<file path="config.mk">
export PLATFORM = ihp-sg13g2
export DESIGN_NAME = mult_reservation_station
export DESIGN_NICKNAME = d
export VERILOG_FILES = /design/src/rtl/tomasulo_pkg.sv /design/src/rtl/rs_entry.sv /design/src/rtl/mult_reservation_station.sv
export SDC_FILE = /design/constraint.sdc
export NUM_CORES = 1
export LEC_CHECK = 0
export ABC_AREA = 1
export ABC_CLOCK_PERIOD_IN_PS = 2800
export BUFFER_PORTS_ARGS = -buffer_cell sg13g2_buf_2
export CAP_MARGIN = 20
export CORE_MARGIN = 30
export CORE_UTILIZATION = 45
export CTS_CLUSTER_DIAMETER = 40
export DETAILED_ROUTE_END_ITERATION = 7
export PLACE_DENSITY_LB_ADDON = 0.2
export SYNTH_ARGS = -nofsm -noshare
export SYNTH_HDL_FRONTEND = slang
export SYNTH_SLANG_ARGS = --single-unit
</file>
<file path="constraint.sdc">
create_clock -name Clock -period 2.8 [get_ports Clock]
set_input_delay 0.28 -clock Clock [delete_from_list [all_inputs] [get_ports Clock]]
set_output_delay 0.28 -clock Clock [all_outputs]
set_load 0.02 [all_outputs]
</file>
<file path="src/rtl/tomasulo_pkg.sv">
// tomasulo_pkg: shared widths, tag/op encodings and the reservation-station entry record
package tomasulo_pkg;
  localparam int DATA_W = 16;
  localparam int TAG_W = 3;
  localparam logic [TAG_W-1:0] TAG_NONE = '0;
  localparam logic OP_MUL = 1'b0;
  localparam logic OP_DIV = 1'b1;
  typedef struct packed {
    logic              busy;
    logic              op;
    logic [DATA_W-1:0] vj;
    logic [TAG_W-1:0]  qj;
    logic [DATA_W-1:0] vk;
    logic [TAG_W-1:0]  qk;
  } rs_entry_t;
endpackage

</file>
<file path="src/rtl/rs_entry.sv">
// rs_entry: one station slot with issue load, CDB operand capture, ready flag and free
module rs_entry
  import tomasulo_pkg::*;
(
  input  logic              Clock,
  input  logic              Reset,
  input  logic              load,
  input  logic              free,
  input  rs_entry_t         issue,
  input  logic              cdb_valid,
  input  logic [TAG_W-1:0]  cdb_tag,
  input  logic [DATA_W-1:0] cdb_data,
  output rs_entry_t         ent,
  output logic              ready
);
  rs_entry_t nxt;
  // capture runs on the post-load view so an issue-cycle broadcast is not missed
  always_comb begin
    nxt = load ? issue : ent;
    if (free) nxt.busy = 1'b0;
    if (cdb_valid && nxt.busy && nxt.qj != TAG_NONE && nxt.qj == cdb_tag) begin
      nxt.vj = cdb_data;
      nxt.qj = TAG_NONE;
    end
    if (cdb_valid && nxt.busy && nxt.qk != TAG_NONE && nxt.qk == cdb_tag) begin
      nxt.vk = cdb_data;
      nxt.qk = TAG_NONE;
    end
  end
  always_ff @(posedge Clock or posedge Reset) begin
    if (Reset) ent <= '0;
    else ent <= nxt;
  end
  assign ready = ent.busy && ent.qj == TAG_NONE && ent.qk == TAG_NONE;
endmodule

</file>
<file path="src/rtl/mult_reservation_station.sv">
// mult_reservation_station: mul/div reservation station with CDB snooping and aligned result tagging
module mult_reservation_station
  import tomasulo_pkg::*;
#(
  parameter int ENTRIES = 2,
  parameter int TAG_BASE = 5
) (
  input  logic              Clock,
  input  logic              Reset,
  input  logic              issue_valid,
  output logic              issue_ready,
  input  logic              issue_op,
  input  logic [DATA_W-1:0] issue_vj,
  input  logic [TAG_W-1:0]  issue_qj,
  input  logic [DATA_W-1:0] issue_vk,
  input  logic [TAG_W-1:0]  issue_qk,
  output logic [TAG_W-1:0]  issue_tag,
  input  logic              cdb_valid,
  input  logic [TAG_W-1:0]  cdb_tag,
  input  logic [DATA_W-1:0] cdb_data,
  output logic [DATA_W-1:0] resv_out1,
  output logic [DATA_W-1:0] resv_out2,
  output logic              OP,
  output logic              res_valid,
  output logic [TAG_W-1:0]  res_tag,
  output logic [2:0]        busy_count
);
  localparam int IW = ENTRIES > 1 ? $clog2(ENTRIES) : 1;
  rs_entry_t ent [ENTRIES];
  rs_entry_t issue_ent;
  logic [ENTRIES-1:0] busy, rdy, load, free;
  logic [IW-1:0] free_idx, rdy_idx;
  logic any_rdy, accept, disp_v;
  logic [TAG_W-1:0] disp_tag;
  // descending scan so the lowest index wins both encoders
  always_comb begin
    free_idx = '0;
    rdy_idx = '0;
    issue_ready = 1'b0;
    any_rdy = 1'b0;
    for (int i = ENTRIES - 1; i >= 0; i--) begin
      if (!busy[i]) begin
        free_idx = IW'(i);
        issue_ready = 1'b1;
      end
      if (rdy[i]) begin
        rdy_idx = IW'(i);
        any_rdy = 1'b1;
      end
    end
  end
  assign accept = issue_valid && issue_ready;
  assign issue_tag = TAG_W'(TAG_BASE) + TAG_W'(free_idx);
  assign issue_ent = '{busy: 1'b1, op: issue_op, vj: issue_vj, qj: issue_qj, vk: issue_vk, qk: issue_qk};
  for (genvar i = 0; i < ENTRIES; i++) begin : g_ent
    assign busy[i] = ent[i].busy;
    assign load[i] = accept && free_idx == IW'(i);
    assign free[i] = any_rdy && rdy_idx == IW'(i);
    rs_entry u_ent (
      .Clock(Clock), .Reset(Reset), .load(load[i]), .free(free[i]), .issue(issue_ent),
      .cdb_valid(cdb_valid), .cdb_tag(cdb_tag), .cdb_data(cdb_data),
      .ent(ent[i]), .ready(rdy[i])
    );
  end
  // disp_v/disp_tag ride alongside the operands; res_* lag them by the unit's one-edge latency
  always_ff @(posedge Clock or posedge Reset) begin
    if (Reset) begin
      resv_out1 <= '0;
      resv_out2 <= '0;
      OP <= OP_MUL;
      disp_v <= 1'b0;
      disp_tag <= TAG_NONE;
      res_valid <= 1'b0;
      res_tag <= TAG_NONE;
      busy_count <= '0;
    end else begin
      if (any_rdy) begin
        resv_out1 <= ent[rdy_idx].vj;
        resv_out2 <= ent[rdy_idx].vk;
        OP <= ent[rdy_idx].op;
      end
      disp_v <= any_rdy;
      disp_tag <= any_rdy ? TAG_W'(TAG_BASE) + TAG_W'(rdy_idx) : TAG_NONE;
      res_valid <= disp_v;
      res_tag <= disp_tag;
      busy_count <= busy_count + 3'(accept) - 3'(any_rdy);
    end
  end
endmodule

</file>
-- Word level (Yosys, flattened, before mapping)
Cells that the tools add are included.
- bits in registers: 124
- bits of input ports: 62
- output and inout port bits: 44
- word-level logic and storage cells: 81
- add/subtract/negate cells: 4
- magnitude comparators: 1
- equality and inequality tests: 4
- multiplexer cells: 18
- bitwise gates (word level): 3
- reduce and logical (&&, ||, !) cells: 31
- operators with widths (cell ; count):
    $mux 39 ; 3
    $mux 40 ; 2
    $mux 19 ; 4
    $logic_and 1x1->1 ; 19
    $eq 3x3->1 ; 4
    $logic_not 3->1 ; 4
    $reduce_bool 3->1 ; 4
    $mux 1 ; 8
    $reduce_bool 2->1 ; 4
    $add 3x1->3 const A ; 2
    $add 3x1->3 ; 1
    $mux 3 ; 1
    $sub 3x1->3 ; 1
    $ge 2x2->1 const B ; 1
    $not 1->1 ; 2
    $not 1->2 ; 1

-- Depth between registers and ports, before layout
Gate-level depths: netlist of run 1.
- word-level depth: 12
- mapped depth: 15
- mapped depth without buffers: 12

-- By module
Synthesis of run 1 repeated with hierarchy kept, for this count alone.
- cell total of the unflattened synthesis: 877
- area total of the unflattened synthesis: 12161.9 um2
- modules (own cells, without submodules) (module ; instances ; cells each ; area an instance (um2) ; seq. area each (um2)):
    rs_entry at g_ent[0].u_ent ; 1 ; 333 ; 4463.4 ; 1959.6
    rs_entry at g_ent[1].u_ent ; 1 ; 327 ; 4276.5 ; 1959.6
    mult_reservation_station ; 1 ; 217 ; 3422.0 ; 2057.5

-- Worst setup path after synthesis of run 1
Ideal clock, no wire load.
- path type: input to register
- from: in issue_valid
- to: reg g_ent[1].u_ent.ent[27] (netlist name)
- setup time: 0.119 ns
- data arrival time: 1.214 ns
- required time: 2.681 ns
- path slack: 1.467 ns
- stages: 12
- buffers on the path: 3
- path through: nand3_1 > buf_4 > inv_4 > buf_8 > nor2_2 > inv_1 > nand3_1 > nor2_2 > nand2_2 > buf_2 > nand3_1 > nand2_1
- cells in the longest elaborated chain, start to end: 8
- elaborated cells on any way between the ends: 11
- those cells by class: eq/ne (1); mux (3); reduce/logical (7)
- ends and longest elaborated chain (item ; RTL line ; text):
    start, declared ; mult_reservation_station.sv:10 ; input logic issue_valid,
    $logic_and 1x1->1 (*) ; mult_reservation_station.sv:52 ; assign accept = issue_valid && issue_ready;
    $logic_and 1x1->1 (*) ; mult_reservation_station.sv:57 ; assign load[i] = accept && free_idx == IW'(i);
    $mux 40 ; rs_entry.sv:19 ; nxt = load ? issue : ent;
    $mux 1 ; rs_entry.sv:20 ; if (free) nxt.busy = 1'b0;
    $logic_and 1x1->1 (3 in series) ; rs_entry.sv:21 ; if (cdb_valid && nxt.busy && nxt.qj != TAG_NONE && nxt.qj == cdb_tag) begin
    $mux 19 or $reduce_bool 2->1 (tied branches) ; -- ;
Mark *: on every way between the ends. The rest lies on a longest branch, timed or not. The select of a mux whose other input is x is not followed.
A chain may end at the register's enable or synchronous reset.

-- Worst setup path in the final report of run 1
- from: reg g_ent[0].u_ent.ent[39] (netlist name)
- to: reg g_ent[0].u_ent.ent[30] (netlist name)
- cells in the longest elaborated chain, start to end: 10
- elaborated cells on any way between the ends: 20
- those cells by class: eq/ne (1); mux (7); bitwise (2); reduce/logical (10)
- ends and longest elaborated chain (item ; RTL line ; text):
    $logic_and 1x1->1 (2 in series) ; rs_entry.sv:34 ; assign ready = ent.busy && ent.qj == TAG_NONE && ent.qk == TAG_NONE;
    $mux 1 ; mult_reservation_station.sv:46 ; if (rdy[i]) begin
    $not 1->1 ; mult_reservation_station.sv:58 ; assign free[i] = any_rdy && rdy_idx == IW'(i);
    $logic_and 1x1->1 ; mult_reservation_station.sv:58 ;
    $mux 1 ; rs_entry.sv:20 ;
    $logic_and 1x1->1 (3 in series) ; rs_entry.sv:21 ;
    $mux 19 or $reduce_bool 2->1 (tied branches) ; -- ;
Parallel ways exist; a longest one is shown, timed or not. The select of a mux whose other input is x is not followed.

==> results of run 1 <==
-- cell families after synthesis --
logic type	after synthesis	share of synthesized area
and+or+nand+nor	630	0.4141
AOI/OAI and AO/OA	13	0.009881
xor gates and xnor gates	8	0.009729
buffers and inverters	103	0.06491
other	1	0.0006081
DFF	122	0.5008
-- worst min-delay path by stage --
stage | start | to | slack [ps] | cells past startpoint
finish | issue_qk[0] | g_ent[1].u_ent.ent[0] | 130 | 3
detailed placement | disp_tag[1] | res_tag[1] | 190 | 0
CTS | issue_qk[0] | g_ent[1].u_ent.ent[0] | 100 | 3
floorplan | disp_tag[0] | res_tag[0] | 180 | 0
global route | issue_qk[0] | g_ent[1].u_ent.ent[0] | 100 | 3
global placement | disp_tag[1] | res_tag[1] | 180 | 0
-- synth_stat cells --
| cell type | instances |
|---|---|
| a21oi_1 | 4 |
| and2_1 | 5 |
| buf_1 | 32 |
| buf_2 | 14 |
| buf_4 | 9 |
| buf_8 | 1 |
| dfrbpq_1 | 122 |
| inv_1 | 46 |
| inv_4 | 1 |
| nand2_1 | 413 |
| nand2_2 | 2 |
| nand2b_1 | 3 |
| nand3_1 | 170 |
| nor2_1 | 21 |
| nor2_2 | 6 |
| nor2b_1 | 6 |
| nor3_1 | 4 |
| o21ai_1 | 9 |
| tiehi | 1 |
| xnor2_1 | 7 |
| xor2_1 | 1 |
-- metrics by stage --
| step | std cells | utilization | power, W |
|---|---|---|---|
| finish | 1073 | 0.5528 | 0.008139 |
| global route | 1073 | 0.5528 | 0.008566 |
| CTS | 1073 | 0.5528 | 0.008185 |
| detailed placement | 1018 | 0.4946 | 0.005785 |
| global placement | 1018 | 0.4946 | 0.005760 |
| floorplan | 877 | - | 0.005115 |
-- where the power goes --
group          switching, W  internal [W]
Clock              0.000680       0.00170
Sequential         0.000280       0.00351
Combinational       0.00122      0.000754
Total               0.00218       0.00596
-- worst reg2reg max path: stages, from the launching register on --
cell	delay, ps
dfrbpq_1	220
inv_1	60
nand2_1	170
buf_1	190
o21ai_1	220
o21ai_1	120
nor2_2	130
nand2_1	200
buf_1	170
buf_1	140
buf_1	120
nand2_1	50
nand2_1	60
nand2_1	50
-- state kept, by name, indices dropped and copies added (netlist names) --
signal,count
g_ent.u_ent.ent,80
resv_out1,16
resv_out2,16
busy_count,3
disp_tag,3
res_tag,3
OP,1
-- metal layers --
layer	wire, µm	vias to the layer above
Metal1	-	3252
Metal2	14680	2702
Metal3	13390	73
Metal4	488	12
Metal5	161	-
-- final cells by class --
type | count | share of cell area
multi-input cells | 651 | 0.3551
clock inverters | 6 | 0.002240
tie cells | 1 | 0.0004978
repair buffers | 197 | 0.1111
clock buffers | 49 | 0.1032
flip-flops and latches | 122 | 0.4100
inverters | 47 | 0.01792
==> results.json, run 1 <==
{
  "slowest_stage": "dfrbpq_1",
  "wl_per_cell_um": 26.77,
  "core_area_um2": 26370,
  "crit_end": "g_ent[0].u_ent.ent[30]",
  "wl_um": 28730,
  "dp_slack_ps": 750.7,
  "initial_core_util": 0.4526,
  "slew_viol_final": 0,
  "top_usage_layer": "Metal2",
  "status": "finished with violations",
  "syn_nets": 939,
  "yosysWarnings": 1,
  "reg2reg_depth": 13,
  "use_metal2": 0.1782,
  "violations": "fanout limit",
  "layout_setup_ws_ps": 781.3,
  "synth.top_cell.area_share": 0.5008,
  "yosysSeqAreaShare": 0.5008,
  "nWellTaps": 0,
  "crit_top_cell": "nand2_1",
  "grtUsageTotal": 0.07717,
  "rrSetupSlack_ps": 780,
  "cp_num_buf_inv": 5,
  "register_area_um2": 5977,
  "skew_ps": 5.278,
  "hold_ws_ps": 130.5,
  "io_buffers": 104,
  "viasPerCell": 5.628,
  "clk_path_buf_depth": 3,
  "use_metal3": 0.1346,
  "max_stage_delay_ps": 220,
  "synth_area_um2": 11940,
  "die_h_um": 222.9,
  "clk_pin_slew_ps": 20,
  "ir_drop_mv": 22.20,
  "rsz0062_at_grt": "no",
  "cts.sinks": 122,
  "cts_tree": "done",
  "placementRows": 43,
  "drtAntennaViolNets": 0,
  "slew_headroom": 0.8869,
  "worst_setup_path_end_kind": "flop",
  "hpwlAfterDp_um": 22850,
  "antenna_found_initial": 0,
  "avgSynthCellArea_um2": 13.61,
  "cts_root_buf": "buf_8",
  "cp.depth": 13,
  "worst_pin_slew_ps": 283.7,
  "grtUsagemetal4": 0,
  "synth_area_leader_cell": "dfrbpq_1",
  "numCtsBuffers": 49,
  "diodes": 0,
  "cts_hold_buf": 0,
  "cts_setup_buffers": 0,
  "worst_ep_arrival_time_ps": 2260,
  "period_needed_ps": 2019,
  "netlist_instances": 877,
  "cts_resized": 0,
  "grt_overflow_total": 0,
  "dr.pass1.iters": 4,
  "cp_cell_sequence": "inv_1 -> nand2_1 -> buf_1 -> o21ai_1 -> o21ai_1 -> nor2_2 -> nand2_1 -> buf_1 -> buf_1 -> buf_1 -> nand2_1 -> nand2_1 -> nand2_1",
  "nets": 1131,
  "max_freq_ghz": 0.4954,
  "leakage_nw": 819.5,
  "grt_pass1_wl_um": 42700,
  "synth_area_leaders": "dfrbpq_1 50%, nand2_1 25%, nand3_1 13%, inv_1 2.1%, buf_1 1.9%",
  "setup_violations": 0,
  "h-tree-depth": 5,
  "crit_fanout": 8,
  "finalInstanceArea_um2": 14580,
  "rr_endpoint": "g_ent[0].u_ent.ent[30]",
  "place_congestion": 0.5411,
  "powerDensity_nw_per_um2": 558.3,
  "tns_ps": 0,
  "rr_startpoint": "g_ent[0].u_ent.ent[39]",
  "grt_pass1_vias": 6241,
  "die_w_um": 222.9,
  "clk_latency_ps": 360,
  "ys_ff_latch": 122,
  "critical_path_class": "reg -> reg",
  "drive_gt1_frac": 0.1519,
  "drc": 0,
  "maxCapViolCount": 0,
  "area_growth_syn_to_layout_pct": 22.15,
  "multi_input_area_um2": 5176,
  "final_common_cell": "nand2_1",
  "startpoint": "g_ent[0].u_ent.ent[39]",
  "worstPathRequired_ps": 3040,
  "hold_viol": 0,
  "fin_crit_sh": 0.7210,
  "fill_cells": 1539,
  "placed_area_um2": 13040,
  "die_area_um2": 49660,
  "critPathTopFamily": "buffers and inverters",
  "drv_fanout": 1,
  "grt_start_max_net_pins": 17,
  "drt_iter0_drc": 319,
  "worstSetupStartpointType": "flop",
  "synth_cell_types": 21,
  "via_count": 6039,
  "min_path_type": "in -> reg",
  "final_cell_mix": "413 x nand2_1, 170 x nand3_1, 122 x dfrbpq_1",
  "io_pins": 106
}
Note: power is estimated with default switching activity, not from simulation.
==> run 2: changes to the inputs <==
- ABC_CLOCK_PERIOD_IN_PS: 2800 -> 1670
- clock period: 2.8 -> 1.67 ns (I/O delays scaled with it)
==> run 2 against run 1 <==
  * The run still ends with fanout limit unresolved
  * Largest cell class unchanged
  * Via count up 1.4%
  * Clock skew hardly changed
  * Setup slack worse by 640 ps
  * Sequential share of layout area is 1.0 points lower
  * Clock power grew 67%
  * Combinational power up 79%
  * Sequential power is 68% higher
  * Wire length fell by 0.45%
  * Non-clock buffer count increased by 25
==> results.json, run 2 (same netlist as run 1, synthesis figures left out) <==
{
  "drc": 0,
  "slowest_stage": "dfrbpq_2",
  "grt_start_max_net_pins": 17,
  "grt_pass1_vias": 6460,
  "max_freq_ghz": 0.6530,
  "nWellTaps": 0,
  "core_area_um2": 26370,
  "clk_latency_ps": 370,
  "rr_endpoint": "g_ent[1].u_ent.ent[6]",
  "hold_viol": 0,
  "die_h_um": 222.9,
  "slew_viol_final": 0,
  "drive_gt1_frac": 0.1776,
  "place_congestion": 0.5372,
  "ir_drop_mv": 27.45,
  "cp_cell_sequence": "nand3_1 -> buf_1 -> inv_4 -> nor2_2 -> inv_1 -> nand3_1 -> buf_1 -> nor2_2 -> nand2_2 -> buf_1 -> nand2_1 -> nand2_1 -> nand2_1",
  "crit_fanout": 8,
  "max_stage_delay_ps": 210,
  "startpoint": "g_ent[0].u_ent.ent[39]",
  "worst_pin_slew_ps": 348.5,
  "reg2reg_depth": 13,
  "cts.sinks": 122,
  "critical_path_class": "reg -> reg",
  "tns_ps": 0,
  "wl_um": 28600,
  "final_common_cell": "nand2_1",
  "rr_startpoint": "g_ent[0].u_ent.ent[39]",
  "worst_ep_arrival_time_ps": 1780,
  "cts_tree": "done",
  "io_pins": 106,
  "power_w": 0.01383,
  "period_needed_ps": 1531,
  "die_w_um": 222.9,
  "dr.pass1.iters": 4,
  "io_buffers": 104,
  "hold_ws_ps": 46.25,
  "drv_fanout": 1,
  "clk_path_buf_depth": 3,
  "drt_iter0_drc": 272,
  "wl_per_cell_um": 26.05,
  "status": "finished with violations",
  "skew_ps": 5.236,
  "grt_pass1_wl_um": 43600,
  "grt_overflow_total": 0,
  "final_cell_mix": "412 x nand2_1, 170 x nand3_1, 123 x buf_2",
  "hpwlAfterDp_um": 22610,
  "rsz0062_at_grt": "no",
  "powerDensity_nw_per_um2": 925.2,
  "area_growth_syn_to_layout_pct": 25.28,
  "violations": "fanout limit",
  "numCtsBuffers": 49,
  "grtUsageTotal": 0.07835,
  "worst_setup_path_end_kind": "flop",
  "worstHoldEndpoint": "g_ent[1].u_ent.ent[38]",
  "rrSetupSlack_ps": 140,
  "reg_top3": "g_ent.u_ent.ent (80), resv_out1 (16), resv_out2 (16)",
  "fin_crit_sh": 0.9170,
  "clk_pin_slew_ps": 20,
  "placementRows": 43,
  "antenna_found_initial": 0,
  "diodes": 0,
  "via_count": 6124,
  "cts_root_buf": "buf_8",
  "setup_violations": 0,
  "initial_core_util": 0.4526,
  "slew_headroom": 0.8610,
  "drtAntennaViolNets": 0,
  "die_area_um2": 49660,
  "nets": 1156,
  "holdPathStages": 3,
  "leakage_nw": 804.0,
  "worstPathRequired_ps": 1910,
  "largest_reg_flops": 80,
  "h-tree-depth": 5,
  "regMostFlops": "g_ent.u_ent.ent",
  "maxCapViolCount": 0,
  "worstSetupStartpointType": "flop",
  "viasPerCell": 5.577,
  "min_path_type": "in -> reg",
  "hold_start": "issue_op"
}
[run 2: per-layer routing]
metal	vias up	track usage	part of all wire	wire length [µm]
Metal1	3303	-	-	-
Metal2	2709	0.1910	0.52	14870
Metal3	112	0.1278	0.45	12910
Metal4	0	0.001248	0.029	816
Metal5	-	0	0	0
[run 2: critical path: cells and delay by family, from the launching register on]
kind / cells / cell delay (ps)
AND/OR/NAND/NOR: 8 / 670
buffers and inverters: 5 / 510
flip-flops: 1 / 210
[run 2: how the worst max path moves through the flow]
stage | slack (ps) | end
3_5_place_dp | 9 | g_ent[1].u_ent.ent[33]
6_report | 140 | g_ent[1].u_ent.ent[6]
3_3_place_gp | 70 | g_ent[1].u_ent.ent[33]
5_1_grt | 20 | g_ent[1].u_ent.ent[6]
2_1_floorplan | 220 | OP
4_1_cts | 50 | g_ent[0].u_ent.ent[36]
[run 2: power breakdown]
part	switching, W	internal [W]
clock	0.00112	0.00284
combinational	0.00209	0.00143
sequential	0.000462	0.00589
[run 2: timing repair]
action                                  in CTS  in global routing
hold buffers                                 1                  0
setup buffers                                1                  1
endpoints found under the setup margin       4                 40
resized for setup                            0                  6
pin swaps                                    1                  2
endpoints found under the hold margin        1                  0
[run 2: through the flow]
step | utilization | cells | instance area (µm²) | setup WS, ps
floorplan | - | 877 | 11940 | 224.9
global placement | 0.5069 | 1040 | 13370 | 66.44
detailed placement | 0.5069 | 1040 | 13370 | 9.458
CTS | 0.5661 | 1097 | 14930 | 47.72
global route | 0.5670 | 1098 | 14950 | 19.02
finish | 0.5670 | 1098 | 14950 | 138.6
[run 2: final cells by class]
class | instances | area [µm²]
Tie cell | 1 | 7.258
Clock inverter | 6 | 32.66
Fill cell | 1519 | 11420
Multi-Input combinational cell | 651 | 5180
Clock buffer | 49 | 1504
Sequential cell | 122 | 5978
Timing Repair Buffer | 222 | 1987
Inverter | 47 | 263.1
==> run 3: changes to the inputs <==
- ABC_AREA: 1 -> 0
- CAP_MARGIN: 20 -> not set
==> run 3 against run 2 <==
  * The run still ends with fanout limit unresolved
  * Clock-buffer cell count stayed put
  * Fmax down 0.83%
  * Global-route usage shrank 0.92 points
  * Die area fell by 7.5%
  * Via count decreased by 30%
  * Sequential share of layout area grew 4.1 points
  * Core utilization is 1.5 points higher
  * Total power down 0.84%
  * Critical endpoint is now g_ent[1].u_ent.ent[26]
  * Largest cell class unchanged
==> results.json, run 3 <==
{
  "setup_violations": 0,
  "worstSetupStartpointType": "flop",
  "regMostFlops": "g_ent.u_ent.ent",
  "h-tree-depth": 5,
  "grt_pass1_vias": 4804,
  "min_path_type": "in -> reg",
  "synth_cell_types": 32,
  "io_pins": 106,
  "place_congestion": 0.5135,
  "drive_gt1_frac": 0.2562,
  "synth_ff_type": "dfrbpq_1",
  "via_count": 4292,
  "synth.top_cell.area_share": 0.5573,
  "slew_viol_final": 0,
  "reg_top3": "g_ent.u_ent.ent (80), resv_out1 (16), resv_out2 (16)",
  "drc": 0,
  "yosysWarnings": 1,
  "drtAntennaViolNets": 0,
  "clk_pin_slew_ps": 20,
  "cts_tree": "done",
  "die_h_um": 214.4,
  "cts.sinks": 122,
  "diodes": 0,
  "area_growth_syn_to_layout_pct": 26.36,
  "dr.pass1.iters": 4,
  "drt_iter0_drc": 159,
  "worst_setup_path_end_kind": "flop",
  "tns_ps": 0,
  "final_cell_mix": "144 x mux2_1, 122 x dfrbpq_1, 110 x buf_2",
  "leakage_nw": 722.2,
  "status": "finished with violations",
  "maxCapViolCount": 0,
  "wl_um": 23700,
  "initial_core_util": 0.4604,
  "ir_drop_mv": 6.656,
  "clk_latency_ps": 370,
  "die_area_um2": 45960,
  "wl_per_cell_um": 34.30,
  "cts_root_buf": "buf_8",
  "viasPerCell": 6.211,
  "drv_fanout": 1,
  "antenna_found_initial": 0,
  "nWellTaps": 0,
  "worstPathRequired_ps": 1910,
  "slew_headroom": 0.8895,
  "violations": "fanout limit",
  "worst_ep_arrival_time_ps": 1790,
  "die_w_um": 214.4,
  "max_freq_ghz": 0.6476,
  "avgSynthCellArea_um2": 21.80,
  "hold_viol": 0,
  "yosysSeqAreaShare": 0.5573,
  "grtUsageTotal": 0.06913,
  "synth_area_leader_cell": "dfrbpq_1",
  "core_area_um2": 23300,
  "grt_start_max_net_pins": 17,
  "synth_area_leaders": "dfrbpq_1 56%, mux2_1 24%, a22oi_1 3.5%, o21ai_1 3.1%, inv_1 2.1%",
  "skew_ps": 7.804,
  "worst_pin_slew_ps": 277.1,
  "netlist_instances": 492,
  "numCtsBuffers": 49,
  "hold_ws_ps": 24.78,
  "syn_nets": 554,
  "largest_reg_flops": 80,
  "grt_pass1_wl_um": 35360,
  "yosysMostFrequentCell": "mux2_1",
  "io_buffers": 104,
  "nets": 749,
  "placementRows": 40,
  "final_common_cell": "mux2_1",
  "synth_area_um2": 10720,
  "period_needed_ps": 1544,
  "powerDensity_nw_per_um2": 1012,
  "crit_fanout": 7,
  "hpwlAfterDp_um": 18140,
  "rsz0062_at_grt": "no",
  "fin_crit_sh": 0.9247,
  "dp_slack_ps": 20.76,
  "layout_setup_ws_ps": 125.8,
  "synthTopCellsByCount": "144 x mux2_1, 122 x dfrbpq_1, 42 x inv_1",
  "grt_overflow_total": 0,
  "clk_path_buf_depth": 3,
  "ys_ff_latch": 122,
  "critical_path_class": "reg -> reg"
}
-- run 3: changes by cell type in the layout (fill, tap and decap cells not counted), sizes merged, moves of 4 or more --
cell,previous run,this run
nand2,415,5
inv,53,48
buf,270,224
mux2,0,145
and2,5,15
nor2b,6,1
nand3,170,5
xor2,1,5
nor4,0,4
nor2,27,13
dlygate4sd3,1,5
o21ai,9,37
a22oi,0,35
-- run 3: what timing repair did --
action,in CTS,in global routing
hold buffers,3,2
endpoints found under the setup margin,0,28
gates resized for setup,0,5
setup buffers,0,3
hold endpoints to repair,4,5
-- run 3: critical path, stage by stage (launching register included) --
cell and delay (ps):
dfrbpq_1 210, nand3b_1 110, buf_1 240, buf_1 240
buf_1 280, mux2_1 220, mux2_1 120
-- run 3: cell type report --
class	count	area [µm²]
clock inverters	6	32.66
tie cells	1	7.258
multi-input cells	291	4108
clock buffers	49	1504
flip-flops and latches	122	5977
inverters	42	230.4
repair buffers	180	1693
fillers	1198	9745
-- run 3: through the flow --
step / power [W] / area [µm²] / utilization / instances
6_report: 0.01372 / 13550 / 0.5817 / 691
5_1_grt: 0.01432 / 13550 / 0.5817 / 691
4_1_cts: 0.01380 / 13480 / 0.5787 / 686
3_5_place_dp: 0.009776 / 11900 / 0.5106 / 628
3_3_place_gp: 0.009702 / 11900 / 0.5106 / 628
2_1_floorplan: 0.008656 / 10730 / - / 492
-- run 3: metal layers --
metal,vias to the layer above,routed length [µm],part of all wire,track usage
Metal1,2226,-,-,-
Metal3,31,10620,0.45,0.1115
Metal4,2,194,0.0082,0
Metal2,2033,12890,0.54,0.1712
Metal5,-,2,0.000084,0
-- run 3: power breakdown --
part           internal [W]  switching (W)  total (W)
Sequential          0.00591       0.000454    0.00637
Combinational       0.00183        0.00155    0.00338
Clock               0.00284        0.00113    0.00398
-- run 3: worst paths after layout --
| path | end | slack [ps] | start | depth (start not counted) |
|---|---|---|---|---|
| max | g_ent[1].u_ent.ent[26] | 130 | g_ent[1].u_ent.ent[39] | 6 |
| min | g_ent[1].u_ent.ent[31] | 20 | cdb_data[9] | 2 |
| max reg2reg | g_ent[1].u_ent.ent[26] | 130 | g_ent[1].u_ent.ent[39] | 6 |
| min reg2reg | res_tag[0] | 190 | disp_tag[0] | 0 |
| max in group asynchronous | g_ent[1].u_ent.ent[1] | 1050 | Reset | 4 |
| min in group asynchronous | resv_out2[8] | 290 | Reset | 3 |
-- run 3: cell families after synthesis --
kind of cell / share of synthesized area
other: 0.0006768
xor gates and xnor gates: 0.01624
muxes: 0.2455
AOI/OAI and AO/OA: 0.07009
buffers and inverters: 0.05939
DFF: 0.5573
and+or+nand+nor: 0.05076
